<file path="config.mk">
export PLATFORM = ihp-sg13g2
export DESIGN_NAME = regfile_wb_arbiter
export DESIGN_NICKNAME = d
export VERILOG_FILES = /design/src/rtl/regfile_pkg.sv /design/src/rtl/wb_fifo.sv /design/src/rtl/regfile_wb_arbiter.sv
export SDC_FILE = /design/constraint.sdc
export NUM_CORES = 1
export LEC_CHECK = 0
export BUFFER_PORTS_ARGS = -buffer_cell sg13g2_buf_4
export CAP_MARGIN = 15
export CORE_MARGIN = 20
export CORE_UTILIZATION = 60
export DETAILED_ROUTE_END_ITERATION = 7
export PLACE_DENSITY = 0.85
export SETUP_SLACK_MARGIN = 0.4
export SYNTH_ARGS = -nofsm -noshare
export SYNTH_HDL_FRONTEND = slang
export SYNTH_SLANG_ARGS = --single-unit
</file>
<file path="constraint.sdc">
create_clock -name clk -period 1.7 [get_ports clk]
set_input_delay 0.34 -clock clk [delete_from_list [all_inputs] [get_ports clk]]
set_output_delay 0.34 -clock clk [all_outputs]
set_load 0.02 [all_outputs]
</file>
<file path="src/rtl/regfile_pkg.sv">
// ============================================================================
// Module      : regfile_pkg
// Description : Shared types and constants for the register-file write-back
//               path: register index type, write-back entry struct and the
//               round-robin preference encoding used by the arbiter.
// Revision    : 1.0 - initial release
// ============================================================================
`default_nettype none

package regfile_pkg;

    localparam int DATA_WIDTH   = 64;
    localparam int NUM_REGS     = 32;
    localparam int NUM_REGS_LOG = $clog2(NUM_REGS);

    typedef logic [NUM_REGS_LOG-1:0] reg_idx_t;

    // One buffered result: destination register and the value to write.
    typedef struct packed {
        reg_idx_t              rd;
        logic [DATA_WIDTH-1:0] data;
    } wb_entry_t;

    // Which source wins the next contended arbitration cycle.
    typedef enum logic {
        RR_PREF_ALU = 1'b0,
        RR_PREF_MEM = 1'b1
    } rr_pref_e;

    function automatic rr_pref_e rr_flip(input rr_pref_e pref);
        return (pref == RR_PREF_ALU) ? RR_PREF_MEM : RR_PREF_ALU;
    endfunction

endpackage

`default_nettype wire

</file>
<file path="src/rtl/wb_fifo.sv">
// ============================================================================
// Module      : wb_fifo
// Description : Small single-source FIFO of write-back entries. Exposes the
//               head entry, full/empty flags, and a per-slot valid/rd view so
//               the parent can detect pending writes to a given register.
// Revision    : 1.0 - initial release
// ============================================================================
`default_nettype none

module wb_fifo
    import regfile_pkg::*;
#(
    parameter int DEPTH = 2
) (
    input  logic                  clk,
    input  logic                  reset,
    input  logic                  push_i,
    input  wb_entry_t             entry_i,
    input  logic                  pop_i,
    output wb_entry_t             head_o,
    output logic                  full_o,
    output logic                  empty_o,
    output logic     [DEPTH-1:0]  ent_valid_o,
    output reg_idx_t [DEPTH-1:0]  ent_rd_o
);

    localparam int PTR_W = $clog2(DEPTH);
    localparam int CNT_W = PTR_W + 1;

    wb_entry_t        mem_q [DEPTH];
    logic [PTR_W-1:0] wr_ptr_q;
    logic [PTR_W-1:0] rd_ptr_q;
    logic [CNT_W-1:0] count_q;
    logic [DEPTH-1:0] valid_q;

    logic w_push;
    logic w_pop;

    // Flags come from the count alone, so ready never depends on valid.
    assign full_o  = (count_q == CNT_W'(DEPTH));
    assign empty_o = (count_q == '0);

    // Guard against pushing a full FIFO or popping an empty one.
    assign w_push = push_i && !full_o;
    assign w_pop  = pop_i  && !empty_o;

    assign head_o      = mem_q[rd_ptr_q];
    assign ent_valid_o = valid_q;

    generate
        for (genvar gi = 0; gi < DEPTH; gi++) begin : g_rd_view
            assign ent_rd_o[gi] = mem_q[gi].rd;
        end
    endgenerate

    // Storage array: payload only, qualified by valid_q so it needs no reset.
    always_ff @(posedge clk) begin
        if (w_push) begin
            mem_q[wr_ptr_q] <= entry_i;
        end
    end

    // Pointers, occupancy count and per-slot valid bits.
    always_ff @(posedge clk) begin
        if (reset) begin
            wr_ptr_q <= '0;
            rd_ptr_q <= '0;
            count_q  <= '0;
            valid_q  <= '0;
        end else begin
            if (w_push) begin
                valid_q[wr_ptr_q] <= 1'b1;
                wr_ptr_q          <= wr_ptr_q + PTR_W'(1);
            end
            // A push and pop never hit the same slot: that would need the
            // FIFO to be both empty (pop blocked) or full (push blocked).
            if (w_pop) begin
                valid_q[rd_ptr_q] <= 1'b0;
                rd_ptr_q          <= rd_ptr_q + PTR_W'(1);
            end
            case ({w_push, w_pop})
                2'b10:   count_q <= count_q + CNT_W'(1);
                2'b01:   count_q <= count_q - CNT_W'(1);
                default: count_q <= count_q;
            endcase
        end
    end

endmodule

`default_nettype wire

</file>
<file path="src/rtl/regfile_wb_arbiter.sv">
// ============================================================================
// Module      : regfile_wb_arbiter
// Description : Write-side initiator for the integer register file. Buffers
//               ALU and load results in per-source FIFOs, arbitrates
//               round-robin under contention and presents one registered
//               write_reg/write_data pair per cycle. Answers a combinational
//               pending-write query for issue-stage hazard checks.
//               Optional macro REGFILE_WB_BYPASS_EN adds byp_hit/byp_data so
//               issue logic can forward the value being written this cycle.
// Revision    : 1.0 - initial release
// ============================================================================
`default_nettype none

module regfile_wb_arbiter
    import regfile_pkg::*;
#(
    parameter int DATA_WIDTH   = regfile_pkg::DATA_WIDTH,
    parameter int NUM_REGS     = regfile_pkg::NUM_REGS,
    parameter int NUM_REGS_LOG = $clog2(NUM_REGS),
    parameter int FIFO_DEPTH   = 2
) (
    input  logic                    clk,
    input  logic                    reset,

    input  logic                    alu_valid,
    output logic                    alu_ready,
    input  logic [NUM_REGS_LOG-1:0] alu_rd,
    input  logic [DATA_WIDTH-1:0]   alu_data,

    input  logic                    mem_valid,
    output logic                    mem_ready,
    input  logic [NUM_REGS_LOG-1:0] mem_rd,
    input  logic [DATA_WIDTH-1:0]   mem_data,

    output logic [NUM_REGS_LOG-1:0] write_reg,
    output logic [DATA_WIDTH-1:0]   write_data,

    input  logic [NUM_REGS_LOG-1:0] query_reg,
    output logic                    query_pending,
    output logic                    idle
`ifdef REGFILE_WB_BYPASS_EN
    ,
    output logic                    byp_hit,
    output logic [DATA_WIDTH-1:0]   byp_data
`endif
);

    // ------------------------------------------------------------------
    // Source FIFOs
    // ------------------------------------------------------------------
    wb_entry_t                  w_alu_entry;
    wb_entry_t                  w_mem_entry;
    wb_entry_t                  w_alu_head;
    wb_entry_t                  w_mem_head;
    logic                       w_alu_push;
    logic                       w_mem_push;
    logic                       w_alu_pop;
    logic                       w_mem_pop;
    logic                       w_alu_full;
    logic                       w_mem_full;
    logic                       w_alu_empty;
    logic                       w_mem_empty;
    logic     [FIFO_DEPTH-1:0]  w_alu_ent_valid;
    logic     [FIFO_DEPTH-1:0]  w_mem_ent_valid;
    reg_idx_t [FIFO_DEPTH-1:0]  w_alu_ent_rd;
    reg_idx_t [FIFO_DEPTH-1:0]  w_mem_ent_rd;

    assign alu_ready = !w_alu_full;
    assign mem_ready = !w_mem_full;

    assign w_alu_entry = '{rd: reg_idx_t'(alu_rd), data: alu_data};
    assign w_mem_entry = '{rd: reg_idx_t'(mem_rd), data: mem_data};

    // x0 results complete the handshake but are never buffered.
    assign w_alu_push = alu_valid && alu_ready && (alu_rd != '0);
    assign w_mem_push = mem_valid && mem_ready && (mem_rd != '0);

    wb_fifo #(
        .DEPTH       (FIFO_DEPTH)
    ) u_alu_fifo (
        .clk         (clk),
        .reset       (reset),
        .push_i      (w_alu_push),
        .entry_i     (w_alu_entry),
        .pop_i       (w_alu_pop),
        .head_o      (w_alu_head),
        .full_o      (w_alu_full),
        .empty_o     (w_alu_empty),
        .ent_valid_o (w_alu_ent_valid),
        .ent_rd_o    (w_alu_ent_rd)
    );

    wb_fifo #(
        .DEPTH       (FIFO_DEPTH)
    ) u_mem_fifo (
        .clk         (clk),
        .reset       (reset),
        .push_i      (w_mem_push),
        .entry_i     (w_mem_entry),
        .pop_i       (w_mem_pop),
        .head_o      (w_mem_head),
        .full_o      (w_mem_full),
        .empty_o     (w_mem_empty),
        .ent_valid_o (w_mem_ent_valid),
        .ent_rd_o    (w_mem_ent_rd)
    );

    // ------------------------------------------------------------------
    // Round-robin arbitration and output register
    // ------------------------------------------------------------------
    rr_pref_e                pref_q;
    rr_pref_e                pref_d;
    logic [NUM_REGS_LOG-1:0] write_reg_q;
    logic [NUM_REGS_LOG-1:0] write_reg_d;
    logic [DATA_WIDTH-1:0]   write_data_q;
    logic [DATA_WIDTH-1:0]   write_data_d;
    logic                    w_contend;

    assign w_contend = !w_alu_empty && !w_mem_empty;

    // Pick the source to pop this cycle; the preference only moves when both
    // sources compete, so a lone source never disturbs fairness.
    always_comb begin
        w_alu_pop    = 1'b0;
        w_mem_pop    = 1'b0;
        pref_d       = pref_q;
        write_reg_d  = '0;
        write_data_d = '0;
        if (w_contend) begin
            if (pref_q == RR_PREF_ALU) begin
                w_alu_pop = 1'b1;
            end else begin
                w_mem_pop = 1'b1;
            end
            pref_d = rr_flip(pref_q);
        end else if (!w_alu_empty) begin
            w_alu_pop = 1'b1;
        end else if (!w_mem_empty) begin
            w_mem_pop = 1'b1;
        end
        if (w_alu_pop) begin
            write_reg_d  = NUM_REGS_LOG'(w_alu_head.rd);
            write_data_d = w_alu_head.data;
        end else if (w_mem_pop) begin
            write_reg_d  = NUM_REGS_LOG'(w_mem_head.rd);
            write_data_d = w_mem_head.data;
        end
    end

    // Registered write port and arbitration state; idle cycles load zeros so
    // every entry is presented for exactly one cycle.
    always_ff @(posedge clk) begin
        if (reset) begin
            pref_q       <= RR_PREF_ALU;
            write_reg_q  <= '0;
            write_data_q <= '0;
        end else begin
            pref_q       <= pref_d;
            write_reg_q  <= write_reg_d;
            write_data_q <= write_data_d;
        end
    end

    assign write_reg  = write_reg_q;
    assign write_data = write_data_q;

    assign idle = w_alu_empty && w_mem_empty && (write_reg_q == '0);

    // ------------------------------------------------------------------
    // Pending-write query
    // ------------------------------------------------------------------
    reg_idx_t w_query_idx;
    logic     w_query_hit;

    assign w_query_idx = reg_idx_t'(query_reg);

    // Match the query against every buffered entry and the write in flight.
    always_comb begin
        w_query_hit = 1'b0;
        for (int i = 0; i < FIFO_DEPTH; i++) begin
            if (w_alu_ent_valid[i] && (w_alu_ent_rd[i] == w_query_idx)) begin
                w_query_hit = 1'b1;
            end
            if (w_mem_ent_valid[i] && (w_mem_ent_rd[i] == w_query_idx)) begin
                w_query_hit = 1'b1;
            end
        end
        if (write_reg_q == query_reg) begin
            w_query_hit = 1'b1;
        end
        query_pending = (query_reg != '0) && w_query_hit;
    end

`ifdef REGFILE_WB_BYPASS_EN
    // Forward the value being written this cycle when it targets query_reg.
    assign byp_hit  = (query_reg != '0) && (query_reg == write_reg_q);
    assign byp_data = byp_hit ? write_data_q : '0;
`endif

endmodule

`default_nettype wire

</file>
<file path="ihp-sg13g2_excerpts/config.mk">
# Some lines of ihp-sg13g2/config.mk
# A value set with ?= is a default, which the design's own settings replace.
export DONT_USE_CELLS += \
sg13g2_lgcp_1 \
sg13g2_sighold \
sg13g2_slgcp_1 \
sg13g2_dfrbp_2
export CORE_MARGIN ?= 17.5
export PLACE_DENSITY ?= 0.65
export MIN_ROUTING_LAYER    ?= Metal2
export MAX_ROUTING_LAYER    ?= Metal5
</file>
<file path="ihp-sg13g2_excerpts/tech.lef">
# Some lines of ihp-sg13g2/lef/sg13g2_tech.lef
LAYER Metal1
  TYPE ROUTING ;
  DIRECTION HORIZONTAL ;
  PITCH 0.42 ;
  WIDTH 0.16 ;
END Metal1
LAYER Metal2
  TYPE ROUTING ;
  DIRECTION VERTICAL ;
  PITCH 0.48 ;
  WIDTH 0.20 ;
END Metal2
LAYER Metal3
  TYPE ROUTING ;
  DIRECTION HORIZONTAL ;
  PITCH 0.42 ;
  WIDTH 0.20 ;
END Metal3
LAYER Metal4
  TYPE ROUTING ;
  DIRECTION VERTICAL ;
  PITCH 0.48 ;
  WIDTH 0.20 ;
END Metal4
LAYER Metal5
  TYPE ROUTING ;
  DIRECTION HORIZONTAL ;
  PITCH 0.42 ;
  WIDTH 0.20 ;
END Metal5
# Some lines of ihp-sg13g2/lef/sg13g2_stdcell.lef
SITE CoreSite
  CLASS CORE ;
  SIZE 0.48 BY 3.78 ;
END CoreSite
</file>
<file path="ihp-sg13g2_excerpts/setRC.tcl">
# Some lines of ihp-sg13g2/setRC.tcl
# kohm/um and pF/um, for estimates until the routed wires are extracted.
set_layer_rc -layer Metal2 -resistance 2.53519E-03 -capacitance 1.69121E-04
set_layer_rc -layer Metal3 -resistance 1.54329E-03 -capacitance 1.82832E-04
set_layer_rc -layer Metal4 -resistance 6.31424E-04 -capacitance 1.66454E-04
set_layer_rc -layer Metal5 -resistance 6.84051E-04 -capacitance 8.57431E-05
set_wire_rc -signal -resistance 2.07259E-03 -capacitance 1.73072E-04
set_wire_rc -clock -resistance 2.48603E-03 -capacitance 1.44812E-04
</file>
<file path="ihp-sg13g2_excerpts/cells.lib">
/* Parts of the Liberty data used for synthesis and timing (excerpt, values as in the source).
   Cells: for some kinds of gate, the type with the most total area after synthesis of run 1. It
   also covers part of the worst setup path after layout of run 1. Some of that path's arcs have
   their delay table, with only the index points near the path's slews and loads. Of an arc's
   conditions, only those that set its delay on the path are kept. Other cells, attributes and
   tables are omitted. */
/* ihp-sg13g2/lib/sg13g2_stdcell_typ_1p20V_25C.lib */
library (sg13g2_stdcell_typ_1p20V_25C) {
  delay_model : table_lookup;
  capacitive_load_unit (1,pf);
  leakage_power_unit : "1pW";
  time_unit : "1ns";
  voltage_unit : "1V";
  nom_temperature : 25;
  nom_voltage : 1.2;
  operating_conditions (sg13g2_stdcell_typ_1p20V_25C) {
    process : 1;
    temperature : 25;
    voltage : 1.2;
  }
  lu_table_template (TIMING_DELAY_7x7ds1) {
    variable_1 : input_net_transition;
    variable_2 : total_output_net_capacitance;
  }
  cell (sg13g2_a22oi_1) {
    area : 10.8486;
    pin (Y) {
      direction : "output";
      function : "!((A1*A2)+(B1*B2))";
      timing () {
        related_pin : "A1";
        timing_sense : negative_unate;
        timing_type : combinational;
        when : "(A2 * B1)";
        cell_rise (TIMING_DELAY_7x7ds1) {
          index_1 ("0.0186, 0.0966, 0.174");
          index_2 ("0.001, 0.0234, 0.039");
          values ( \
            "0.0540753, 0.18555, 0.275741", \
            "0.082028, 0.218856, 0.30942", \
            "0.0986505, 0.246579, 0.337953" \
          );
        }
      }
    }
    pin (A1) {
      direction : "input";
      capacitance : 0.00310361;
    }
    pin (A2) {
      direction : "input";
      capacitance : 0.00309569;
    }
    pin (B1) {
      direction : "input";
      capacitance : 0.00303787;
    }
    pin (B2) {
      direction : "input";
      capacitance : 0.00301539;
    }
  }
  cell (sg13g2_and3_1) {
    area : 12.7008;
    pin (X) {
      direction : "output";
      function : "(A*B*C)";
      timing () {
        related_pin : "B";
        timing_sense : positive_unate;
        timing_type : combinational;
        cell_fall (TIMING_DELAY_7x7ds1) {
          index_1 ("0.0186, 0.0966");
          index_2 ("0.001, 0.0234, 0.039");
          values ( \
            "0.0656577, 0.1233, 0.158554", \
            "0.102498, 0.161188, 0.196473" \
          );
        }
      }
    }
    pin (A) {
      direction : "input";
      capacitance : 0.00253572;
    }
    pin (B) {
      direction : "input";
      capacitance : 0.00251441;
    }
    pin (C) {
      direction : "input";
      capacitance : 0.00252248;
    }
  }
  cell (sg13g2_buf_16) {
    area : 45.36;
    cell_leakage_power : 1385.39;
    pin (X) {
      direction : "output";
      function : "A";
    }
    pin (A) {
      direction : "input";
      capacitance : 0.0170499;
    }
  }
  cell (sg13g2_buf_4) {
    area : 14.5152;
    pin (X) {
      direction : "output";
      function : "A";
      timing () {
        related_pin : "A";
        timing_sense : positive_unate;
        timing_type : combinational;
        cell_rise (TIMING_DELAY_7x7ds1) {
          index_1 ("0.0186, 0.0966");
          index_2 ("0.001, 0.0936");
          values ( \
            "0.0708627, 0.146472", \
            "0.112562, 0.189354" \
          );
        }
      }
    }
    pin (A) {
      direction : "input";
      capacitance : 0.00370215;
    }
  }
  cell (sg13g2_dfrbpq_1) {
    area : 48.9888;
    cell_leakage_power : 510.516;
    pin (Q) {
      direction : "output";
      function : "IQ";
    }
    pin (CLK) {
      direction : "input";
      capacitance : 0.00276968;
    }
    pin (D) {
      direction : "input";
      capacitance : 0.00141962;
    }
    pin (RESET_B) {
      direction : "input";
      capacitance : 0.00508666;
    }
    ff (IQ,IQN) {
      clear : "RESET_B'";
      clocked_on : "CLK";
      next_state : "D";
    }
  }
  cell (sg13g2_dfrbpq_2) {
    area : 50.8032;
    pin (Q) {
      direction : "output";
      function : "IQ";
      timing () {
        related_pin : "CLK";
        timing_sense : non_unate;
        timing_type : rising_edge;
        cell_fall (TIMING_DELAY_7x7ds1) {
          index_1 ("0.0186, 0.0966, 0.174");
          index_2 ("0.001, 0.0468");
          values ( \
            "0.166796, 0.229169", \
            "0.204373, 0.266674", \
            "0.229688, 0.291984" \
          );
        }
      }
    }
    pin (CLK) {
      direction : "input";
      capacitance : 0.00277906;
    }
    pin (D) {
      direction : "input";
      capacitance : 0.00142328;
    }
    pin (RESET_B) {
      direction : "input";
      capacitance : 0.00513072;
    }
    ff (IQ,IQN) {
      clear : "RESET_B'";
      clocked_on : "CLK";
      next_state : "D";
    }
  }
  cell (sg13g2_mux2_1) {
    area : 18.144;
    cell_leakage_power : 246.339;
    pin (X) {
      direction : "output";
      function : "(!S*A0)+(S*A1)";
    }
    pin (A0) {
      direction : "input";
      capacitance : 0.00278055;
    }
    pin (A1) {
      direction : "input";
      capacitance : 0.00288461;
    }
    pin (S) {
      direction : "input";
      capacitance : 0.00505031;
    }
  }
  cell (sg13g2_nand3_1) {
    area : 9.072;
    pin (Y) {
      direction : "output";
      function : "!(A*B*C)";
      timing () {
        related_pin : "B";
        timing_sense : negative_unate;
        timing_type : combinational;
        cell_fall (TIMING_DELAY_7x7ds1) {
          index_1 ("0.0966, 0.174, 0.3294");
          index_2 ("0.001, 0.0234, 0.039");
          values ( \
            "0.0793009, 0.223065, 0.316535", \
            "0.0964369, 0.254611, 0.349713", \
            "0.119542, 0.308527, 0.411013" \
          );
        }
      }
    }
    pin (A) {
      direction : "input";
      capacitance : 0.00287977;
    }
    pin (B) {
      direction : "input";
      capacitance : 0.00300949;
    }
    pin (C) {
      direction : "input";
      capacitance : 0.00297917;
    }
  }
  cell (sg13g2_nor4_2) {
    area : 21.7728;
    pin (Y) {
      direction : "output";
      function : "!(A+B+C+D)";
      timing () {
        related_pin : "B";
        timing_sense : negative_unate;
        timing_type : combinational;
        cell_rise (TIMING_DELAY_7x7ds1) {
          index_1 ("0.0186, 0.0966");
          index_2 ("0.001, 0.0468");
          values ( \
            "0.106402, 0.381209", \
            "0.131772, 0.407908" \
          );
        }
      }
    }
    pin (A) {
      direction : "input";
      capacitance : 0.00575888;
    }
    pin (B) {
      direction : "input";
      capacitance : 0.00571716;
    }
    pin (C) {
      direction : "input";
      capacitance : 0.00567206;
    }
    pin (D) {
      direction : "input";
      capacitance : 0.00553397;
    }
  }
  cell (sg13g2_xor2_1) {
    area : 14.5152;
    pin (X) {
      direction : "output";
      function : "(A^B)";
      timing () {
        related_pin : "A";
        timing_sense : positive_unate;
        timing_type : combinational;
        when : "!B";
        cell_fall (TIMING_DELAY_7x7ds1) {
          index_1 ("0.0186, 0.0966");
          index_2 ("0.001, 0.0234");
          values ( \
            "0.0876569, 0.14919", \
            "0.116582, 0.179129" \
          );
        }
      }
    }
    pin (A) {
      direction : "input";
      capacitance : 0.00574527;
    }
    pin (B) {
      direction : "input";
      capacitance : 0.00513561;
    }
  }
}
</file>
---- Cells and area after synthesis of run 1, for the excerpt's cell types ----
cells by type
  cell type         number  area (sq um)
  dfrbpq_1          360     17636.0
  mux2_1            409     7420.9
  buf_16            24      1088.6
  a22oi_1           71      770.3
  xor2_1            22      319.3
  buf_4             11      159.7
  nand3_1           4       36.3
  and3_1            2       25.4
  nor4_2            1       21.8
  other types (21)  202     1834.4
  all cells         1106    29312.6

---- Worst setup path after layout of run 1, arc by arc ----
With extracted wires. A load is pins plus wire; the timer also models wire resistance, so a delay can differ from the table's value at that load.
start of the path
  kind .................................... register to output
  clock arrival at the launching flip-flop .. 0.3113 ns
arcs
  cell type  timing arc  edge in and out  wire delay to the input (ns)  slew at the input (ns)  load (pF)  arc delay (ns)  arrival at the output (ns)
  dfrbpq_2   CLK to Q    rise to fall     0.0000                        0.0258                  0.0240     0.2012          0.5125
  xor2_1     A to X      fall to fall     0.0006                        0.0493                  0.0080     0.1183          0.6314
  nor4_2     B to Y      fall to rise     0.0001                        0.0699                  0.0056     0.1506          0.7821
  nand3_1    B to Y      rise to fall     0.0001                        0.1140                  0.0040     0.1029          0.8851
  and3_1     B to X      fall to fall     0.0000                        0.0665                  0.0046     0.0977          0.9828
  a22oi_1    A1 to Y     fall to rise     0.0000                        0.0279                  0.0061     0.0873          1.0702
  buf_4      A to X      rise to rise     0.0001                        0.0909                  0.0302     0.1333          1.2035
at the end point
  arrival time ............................ 1.2045 ns
  data required time ...................... 1.3600 ns
  path slack .............................. 0.1555 ns

==> metrics.txt, run 1 <==
outcome complete, no violations; Max clock buf depth 3; Vias/cell 5.495; GRT overflow 0; Final ANT Viol Nets 0; initial DRC count 400; worst setup path endpoint query_pending; Clock Latency Late Sink 0.32 ns; Worst EP arrival 1.20 ns; critical path type reg2out; fillers 1677; Pre-antenna DRT Iters 4; Distinct cells, synth 30; Layout area overhead 26.89%; IO Count 220; mean routed wirelength per cell 30.26 um; Final Hold Viols 0; max-fanout violation count 0; CTS Hold Buffers Added 0; ant diodes 0; Yosys reg bits 360; GR Util All Layers 10.29%; largest net degree at the start of global routing 9; f_max 647.5 MHz; Sink Count 360; sequential share of the synthesized area 60.17%; min setup slack post-route 0.1555 ns; Place WS 0.07037 ns; n_taps 0; Leakage 0.9843 uW; Final Setup Violations 0; row count 57; Min Hold Slack 0.1967 ns; number of H-tree branching levels 3; Worst slew margin 88.42%; Avg Cell Area, Syn 26.51 sq um; RR Endpoint u_alu_fifo.mem_q[1][24]$_DFFE_PP_; critical path startpoint category flop; Setup crit end kind output pin; worst r2r src u_alu_fifo.count_q[1]$_SDFFE_PP0P_; die span in y 261.0 um; crit path time final 1.544 ns; CTS tree done; post-layout util 78.19%; setup TNS 0 ns; Final nets 1948; Crit. Startpoint u_alu_fifo.mem_q[1][65]$_DFFE_PP_; type of the worst min-delay path in2reg; dpl hpwl 41940 um; period utilization 90.85%; worst path required time 1.36 ns; # DRC 0; Routed WL 54530 um; initial antenna violation count 0; Slew Limit Fails 0; CORE AREA 0.04757 sq mm; Pwr Density 649.9 mW/mm^2; R2R cell count 7; max_cap viols 0; chip width 261.0 um; GP Congestion 0.5418; die area 0.06814 sq mm; via count 9902; worst-margin pin slew 0.2904 ns; first-pass GRT wire length 81440 um; Synth Warn # 1; worst reg-to-reg setup slack 0.47 ns; cts bufs inserted 54; CP max FO 3; Worst Skew 0.009494 ns; worst-case vdd ir drop 30550 uV; fraction of layout cells with a size suffix above 1 20.70%; Clock Root Buffer buf_8; vias in the first global route 10800; Initial Utilization 61.62%; clk slew on worst S/H paths 0.03 ns; Mapped Area 0.02932 sq mm; unrepaired setup endpoints after global routing true; PortBufs 219; Post-Syn Instances 1106
==> worst min path at each step <==
stage / endpoint / slack (ns) / start / depth (start not counted)
floorplan: u_alu_fifo.mem_q[0][66]$_DFFE_PP_ / 0.28 / u_alu_fifo.mem_q[0][66]$_DFFE_PP_ / 2
global placement: u_mem_fifo.ent_valid_o[1]$_SDFF_PP0_ / 0.29 / u_mem_fifo.ent_valid_o[1]$_SDFF_PP0_ / 2
detailed placement: u_mem_fifo.ent_valid_o[1]$_SDFF_PP0_ / 0.30 / u_mem_fifo.ent_valid_o[1]$_SDFF_PP0_ / 2
CTS: write_data[26]$_SDFF_PP0_ / 0.18 / reset / 2
global route: u_alu_fifo.mem_q[1][13]$_DFFE_PP_ / 0.17 / alu_data[13] / 2
finish: write_data[26]$_SDFF_PP0_ / 0.20 / reset / 2
==> metrics by stage <==
step                      cells  instance area (sq um)  power [uW]
after CTS                  1796                  37110       24180
final                      1802                  37200       24180
after global routing       1802                  37200       24820
after floorplan            1465                  32050       16330
after global placement     1724                  34520       17160
after detailed placement   1724                  34520       17290
==> worst max-delay path, stage by stage, from the launching register on <==
cell	delay (ns)
dfrbpq_2	0.20
xor2_1	0.12
nor4_2	0.15
nand3_1	0.10
and3_1	0.10
a22oi_1	0.09
buf_4	0.13
==> cells in the mapped netlist, drive strengths merged <==
| master | n | area [sq um] |
|---|---|---|
| a221oi | 6 | 87.09 |
| nand2b | 5 | 56.25 |
| or2 | 1 | 10.89 |
| o21ai | 5 | 45.36 |
| and3 | 2 | 25.40 |
| nand2 | 8 | 65.32 |
| or3 | 1 | 12.70 |
| a21oi | 5 | 45.36 |
| xor2 | 22 | 319.3 |
| mux2 | 410 | 7441 |
| a22oi | 71 | 770.3 |
| nor4 | 8 | 97.98 |
| nor2 | 82 | 595.1 |
| xnor2 | 7 | 101.6 |
| tiehi | 1 | 7.258 |
| nor3 | 6 | 54.43 |
| inv | 15 | 85.28 |
| and2 | 4 | 36.29 |
| dfrbpq | 360 | 17640 |
| nand3 | 4 | 36.29 |
| buf | 83 | 1784 |
==> cells in the final DEF (no fill, tap or decap), types with 7 or more instances in the layout <==
master,Yosys,routed
mux2_1,409,409
tiehi,1,360
dfrbpq_1,360,344
buf_4,11,232
buf_1,25,81
nor2_1,82,79
a22oi_1,71,71
buf_16,24,48
buf_2,13,38
xor2_1,22,22
buf_8,10,21
dfrbpq_2,0,16
inv_1,13,13
xnor2_1,7,7
==> repair_timing <==
action,4_1_cts,5_1_grt
endpoints found under the hold margin,0,0
setup buffers,15,6
pin swaps,14,8
gates resized for setup,25,13
setup endpoints to repair,130,188
==> area by class of cell <==
class / count / area (sq um) / share of cell area (%)
Clock buffer: 57 / 2390 / 6.424
Inverter: 15 / 85.28 / 0.2293
Multi-Input combinational cell: 647 / 9861 / 26.51
Sequential cell: 360 / 17670 / 47.49
Tie cell: 360 / 2613 / 7.024
Timing Repair Buffer: 363 / 4583 / 12.32
==> report_power, final <==
part	internal, uW	switching (uW)
clock	4470	2380
combinational	1910	1270
sequential	13500	612
total	19900	4260
==> layer usage <==
layer | GRT usage [%] | wire length [um] | up-vias
Metal1 | - | - | 5271
Metal2 | 26.42 | 30790 | 4516
Metal3 | 15.86 | 22950 | 115
Metal4 | 0 | 800 | 0
Metal5 | 0 | 0 | -
==> cell families (layout without fill, tap and decap cells) <==
family                    count (synthesis)  count (layout)  share of synthesized area [%]
buffers and inverters                    98             435                          6.376
and+or+nand+nor                         121             121                          3.380
xor gates and xnor gates                 29              29                          1.436
muxes                                   410             410                          25.38
AOI/OAI and AO/OA                        87              87                          3.234
DFF                                     360             360                          60.17
other                                     1             360                        0.02476
No activity file was read; power rests on OpenSTA's default activity.
==> run 2: changes to the inputs <==
CORE_UTILIZATION = 52   (was 60)
CTS_CLUSTER_DIAMETER = 50   (was not set)
PLACE_DENSITY = 0.78   (was 0.85)
clock period = 1.33 ns   (was 1.7 ns; I/O delays follow)
==> metrics.txt, run 2 (synthesis results as in run 1) <==
outcome finished with violations; violated checks negative setup slack; mean routed wirelength per cell 30.68 um (+1.4%); type of the worst min-delay path in2reg; commonest non-fill, non-tap cells in the layout mux2_1, tiehi, dfrbpq_1; Max clock buf depth 3 (unchanged); first-pass GRT wire length 84790 um (+4.1%); die area 0.07697 sq mm (+13%); CORE AREA 0.05557 sq mm (+17%); CP peak stage delay 0.22 ns (+0.02 ns); Worst EP arrival 1.29 ns (+0.09 ns); Setup crit end kind output pin; crit path cell chain xor2_1, nor4_2, a22oi_1, a22oi_1, buf_4; Clock Latency Late Sink 0.33 ns (about the same); cts bufs inserted 60 (+11%); Pwr Density 803.9 mW/mm^2 (+24%); # DRC 0 (unchanged); initial antenna violation count 0 (unchanged); worst-case vdd ir drop 12360 uV (-60%); clk slew on worst S/H paths 0.03 ns (about the same); post-route cell area 0.04164 sq mm (+12%); Sink Count 360 (unchanged); fraction of layout cells with a size suffix above 1 27.02% (+6.3 points); dpl cells 1750 (+1.5%); Vias/cell 5.436 (-1.1%); ant diodes 0 (unchanged); CP max FO 3 (unchanged); fillers 1989 (+19%); n_taps 0 (unchanged); CP bufs+invs 1 (unchanged); GRT overflow 0 (unchanged); period utilization 116.6%; via count 10280 (+3.8%); max-fanout violation count 0 (unchanged); chip width 277.4 um (+6.3%); CP delay by family, top compound AO/OA/AOI/OAI gates; Worst Skew 0.01205 ns (+0.002556 ns); Final ANT Viol Nets 0 (unchanged); Clock Root Buffer buf_8; worst-margin pin slew 0.2143 ns (-0.07602 ns); Routed WL 58020 um (+6.4%); setup TNS -0.2213 ns (-0.2213 ns); commonest non-fill, non-tap cell in the layout mux2_1; min setup slack post-route -0.2213 ns (-0.3768 ns); crit-path most repeated cell a22oi_1; placed instance area 0.03531 sq mm (+2.3%); PortBufs 219 (unchanged); worst path required time 1.06 ns (-0.30 ns); Leakage 1.335 uW (+36%); Initial Utilization 52.75% (-8.9 points); crit path time final 1.551 ns; vias in the first global route 11250 (+4.1%); non-filler cells, final 1891 (+4.9%); Metal4 wire length 1163 um (+45%); unrepaired setup endpoints after global routing true; critical path startpoint category flop; Final nets 2015 (+3.4%); initial DRC count 440 (+10%); Slew Limit Fails 0 (unchanged); worst reg-to-reg setup slack 0.01 ns (-0.46 ns); max_cap viols 0 (unchanged); Critical-path top delay cell dfrbpq_1; Final Hold Viols 0 (unchanged); IO Count 220 (unchanged); GR Util All Layers 9.482% (-0.81 points); DR WL Metal3 24140 um (+5.2%); GP Congestion 0.5337 (-1.5%); Final Setup Violations 1 (+1); f_max 644.6 MHz; dpl hpwl 42690 um (+1.8%); Worst slew margin 91.45% (+3.0 points); critical path type reg2out; row count 62 (+8.8%); die span in y 277.4 um (+6.3%); Layout area overhead 42.04%; CTS tree done; number of H-tree branching levels 3 (unchanged); CTS Hold Buffers Added 0 (unchanged); Metal2 wire length 32710 um (+6.3%); largest net degree at the start of global routing 9 (unchanged); Pre-antenna DRT Iters 4 (unchanged)
==> run 2: changes by cell type in the layout (fill, tap and decap cells not counted), moves of 6 or more <==
cell	delta
nand2_1	-6
nor2_1	-11
inv_2	+6
buf_4	-14
buf_8	+49
buf_1	-23
nand2_2	+6
buf_2	-16
nor2_2	+11
buf_16	+78
==> run 2: what timing repair did <==
item	4_1_cts	5_1_grt
endpoints found under the setup margin	370	393
pin swaps	27	42
gates resized for setup	169	107
setup buffers	32	24
==> run 2: cell type report <==
| cell class | instances | area (sq um) | area share (%) |
|---|---|---|---|
| clock buffer | 70 | 2914 | 6.998 |
| clock inverter | 15 | 105.2 | 0.2527 |
| inverter | 15 | 114.3 | 0.2745 |
| multi-input combinational | 647 | 9983 | 23.97 |
| sequential | 360 | 17670 | 42.44 |
| tie | 360 | 2613 | 6.275 |
| timing repair buffer | 424 | 8237 | 19.78 |
==> run 2: report_power, final <==
| part | switching [uW] | internal (uW) |
|---|---|---|
| logic | 1830 | 3210 |
| clock network | 3360 | 7000 |
| registers | 774 | 17300 |
| total | 5960 | 27500 |
==> run 2: worst paths after layout <==
kind / cells after the start / from / to
max reg2reg: 9 / u_alu_fifo.count_q[1]$_SDFFE_PP0P_ / u_alu_fifo.mem_q[1][53]$_DFFE_PP_
max: 5 / u_mem_fifo.mem_q[0][66]$_DFFE_PP_ / query_pending
min: 2 / mem_data[63] / u_mem_fifo.mem_q[0][63]$_DFFE_PP_
min reg2reg: 1 / u_mem_fifo.mem_q[1][29]$_DFFE_PP_ / u_mem_fifo.mem_q[1][29]$_DFFE_PP_
==> run 2: routing by layer <==
metal   vias to the layer above  share of wire [%]  track usage [%]
Metal5                        -                  0                0
Metal4                        0                2.0           0.1066
Metal3                      166                 42            14.74
Metal2                     4671                 56            24.08
Metal1                     5442                  -                -
==> run 2: through the flow <==
| stage | worst slack, ns | power [uW] | hold WS, ns | utilization (%) |
|---|---|---|---|---|
| floorplan | 0.1515 | 20940 | 0.2814 | - |
| global placement | -0.04478 | 22170 | 0.3033 | 63.51 |
| detailed placement | -0.2735 | 22310 | 0.3044 | 63.53 |
| CTS | -0.1965 | 33150 | 0.09084 | 72.44 |
| global route | -0.3042 | 34440 | 0.08131 | 74.93 |
| finish | -0.2213 | 33470 | 0.1297 | 74.93 |
==> run 3: changes to the inputs <==
CORE_UTILIZATION = 60   (was 52)
PLACE_DENSITY = 0.85   (was 0.78)
clock period = 1.9 ns   (was 1.33 ns; I/O delays follow)
==> metrics.txt, run 3 (synthesis results as in run 1) <==
Worst Skew 0.007459 ns (-0.004591 ns); worst path required time 1.52 ns (+0.46 ns); CP max FO 3 (unchanged); Layout area overhead 28.60%; commonest non-fill, non-tap cell in the layout mux2_1; dpl cells 1725 (-1.4%); Clock Latency Late Sink 0.33 ns (about the same); type of the worst min-delay path in2reg; Routed WL 55260 um (-4.8%); outcome complete, no violations; Final Setup Violations 0 (-1); period utilization 86.76%; Critical-path top delay cell dfrbpq_2; Sink Count 360 (unchanged); commonest non-fill, non-tap cells in the layout mux2_1, tiehi, dfrbpq_1; CTS Hold Buffers Added 0 (unchanged); first-pass GRT wire length 83140 um (-1.9%); CP delay by family, top simple AND/OR/NAND/NOR gates; unrepaired setup endpoints after global routing true; R2R cell count 6 (-3); Final ANT Viol Nets 0 (unchanged); dpl hpwl 42370 um (-0.75%); mean routed wirelength per cell 30.36 um (-1.0%); min setup slack post-route 0.2515 ns (+0.4728 ns); row count 57 (-8.1%); worst r2r src u_alu_fifo.count_q[1]$_SDFFE_PP0P_; Worst slew margin 82.96% (-8.5 points); critical path startpoint category flop; non-filler cells, final 1820 (-3.8%); Hold EP write_data[25]$_SDFF_PP0_; crit path time final 1.649 ns; worst-margin pin slew 0.4272 ns (+0.2128 ns); Pre-antenna DRT Iters 5 (+1); Vias/cell 5.491 (+1.0%); worst hold stages 2 (unchanged); GP Congestion 0.5346 (+0.17%); fraction of layout cells with a size suffix above 1 20.82% (-6.2 points); Place WS 0.1107 ns (+0.3841 ns); number of H-tree branching levels 3 (unchanged); Final nets 1946 (-3.4%); Clock Root Buffer buf_8; chip width 261.0 um (-5.9%); CP bufs+invs 1 (unchanged); sequential cell area 0.01765 sq mm (-0.10%); GR Util All Layers 10.49% (+1.0 points); CTS tree done; via count 9993 (-2.8%); GRT overflow 0 (unchanged); # DRC 0 (unchanged); placed instance area 0.03453 sq mm (-2.2%); CORE AREA 0.04757 sq mm (-14%); Max clock buf depth 3 (unchanged); Multi-input gate area 0.009876 sq mm (-1.1%); setup TNS 0 ns (+0.2213 ns); post-route cell area 0.03770 sq mm (-9.5%); max_cap viols 0 (unchanged); Slew Limit Fails 0 (unchanged); die span in y 261.0 um (-5.9%); crit path cell chain xor2_1, nor4_2, nand3_1, and3_1, a22oi_1, buf_4; largest net degree at the start of global routing 9 (unchanged); fillers 1649 (-17%); Initial Utilization 61.62% (+8.9 points); clk slew on worst S/H paths 0.03 ns (about the same); CP peak stage delay 0.20 ns (-0.02 ns); worst-case vdd ir drop 7496 uV (-39%); max-fanout violation count 0 (unchanged); RR Endpoint u_alu_fifo.mem_q[1][50]$_DFFE_PP_; Min Hold Slack 0.2387 ns (+0.1090 ns); ant diodes 0 (unchanged); f_max 606.6 MHz; cts bufs inserted 58 (-3.3%); worst reg-to-reg setup slack 0.45 ns (+0.44 ns); die area 0.06814 sq mm (-11%); Worst EP arrival 1.27 ns (-0.02 ns); IO Count 220 (unchanged); n_taps 0 (unchanged); initial antenna violation count 0 (unchanged); hold path start reset; vias in the first global route 10910 (-3.0%); critical path type reg2out; PortBufs 219 (unchanged); Setup crit end kind output pin; Final Hold Viols 0 (unchanged); Leakage 0.9679 uW (-27%); initial DRC count 517 (+18%); Pwr Density 601.4 mW/mm^2 (-25%)
## run 3: cell count changes in the layout (fill, tap and decap cells not counted), moves of 6 or more
cell	previous run	this run
buf_1	58	81
nor2_2	14	3
buf_16	126	57
dfrbpq_1	340	350
buf_8	70	25
nor2_1	68	79
dfrbpq_2	20	10
nand2_1	0	6
nand2_2	8	2
buf_2	22	35
buf_4	218	229
## run 3: final cells by class
class | count | share of cell area (%)
tie cells | 360 | 6.930
multi-input cells | 647 | 26.20
flip-flops and latches | 360 | 46.83
clock buffers | 70 | 7.672
clock inverters | 11 | 0.1781
inverters | 15 | 0.2262
repair buffers | 357 | 11.97
## run 3: layer usage
metal	wire, um	share of wire, %	up-vias	track usage (%)
Metal5	0	0	-	0
Metal4	1132	2.0	0	0.1895
Metal3	22890	41	175	15.91
Metal2	31230	57	4531	27.08
Metal1	-	-	5287	-
## run 3: metrics by stage
| stage | power (uW) | utilization (%) |
|---|---|---|
| 2_1_floorplan | 14600 | - |
| 3_3_place_gp | 15370 | 72.58 |
| 3_5_place_dp | 15500 | 72.58 |
| 4_1_cts | 22690 | 79.04 |
| 5_1_grt | 23290 | 79.24 |
| 6_report | 22670 | 79.24 |
## run 3: worst max-delay path by stage
stage | slack (ns) | endpoint | cells after the start | from
6_report | 0.25 | query_pending | 6 | u_mem_fifo.mem_q[1][64]$_DFFE_PP_
5_1_grt | 0.13 | query_pending | 6 | u_mem_fifo.mem_q[1][64]$_DFFE_PP_
4_1_cts | 0.23 | query_pending | 6 | u_mem_fifo.mem_q[1][67]$_DFFE_PP_
3_5_place_dp | 0.11 | u_mem_fifo.mem_q[0][18]$_DFFE_PP_ | 7 | mem_rd[3]
3_3_place_gp | 0.12 | u_mem_fifo.mem_q[0][3]$_DFFE_PP_ | 7 | mem_rd[3]
2_1_floorplan | 0.40 | query_pending | 6 | query_reg[2]
## run 3: repair_timing
action,4_1_cts,5_1_grt
setup endpoints to repair,2,196
setup buffers,4,10
resized for setup,18,3
pin swaps,9,7
## run 3: where the power goes
group          switching [uW]  internal [uW]  total [uW]
Combinational            1150           1710        2860
Sequential                561          12100       12700
Clock                    2300           4840        7150
Total                    4010          18700       22700
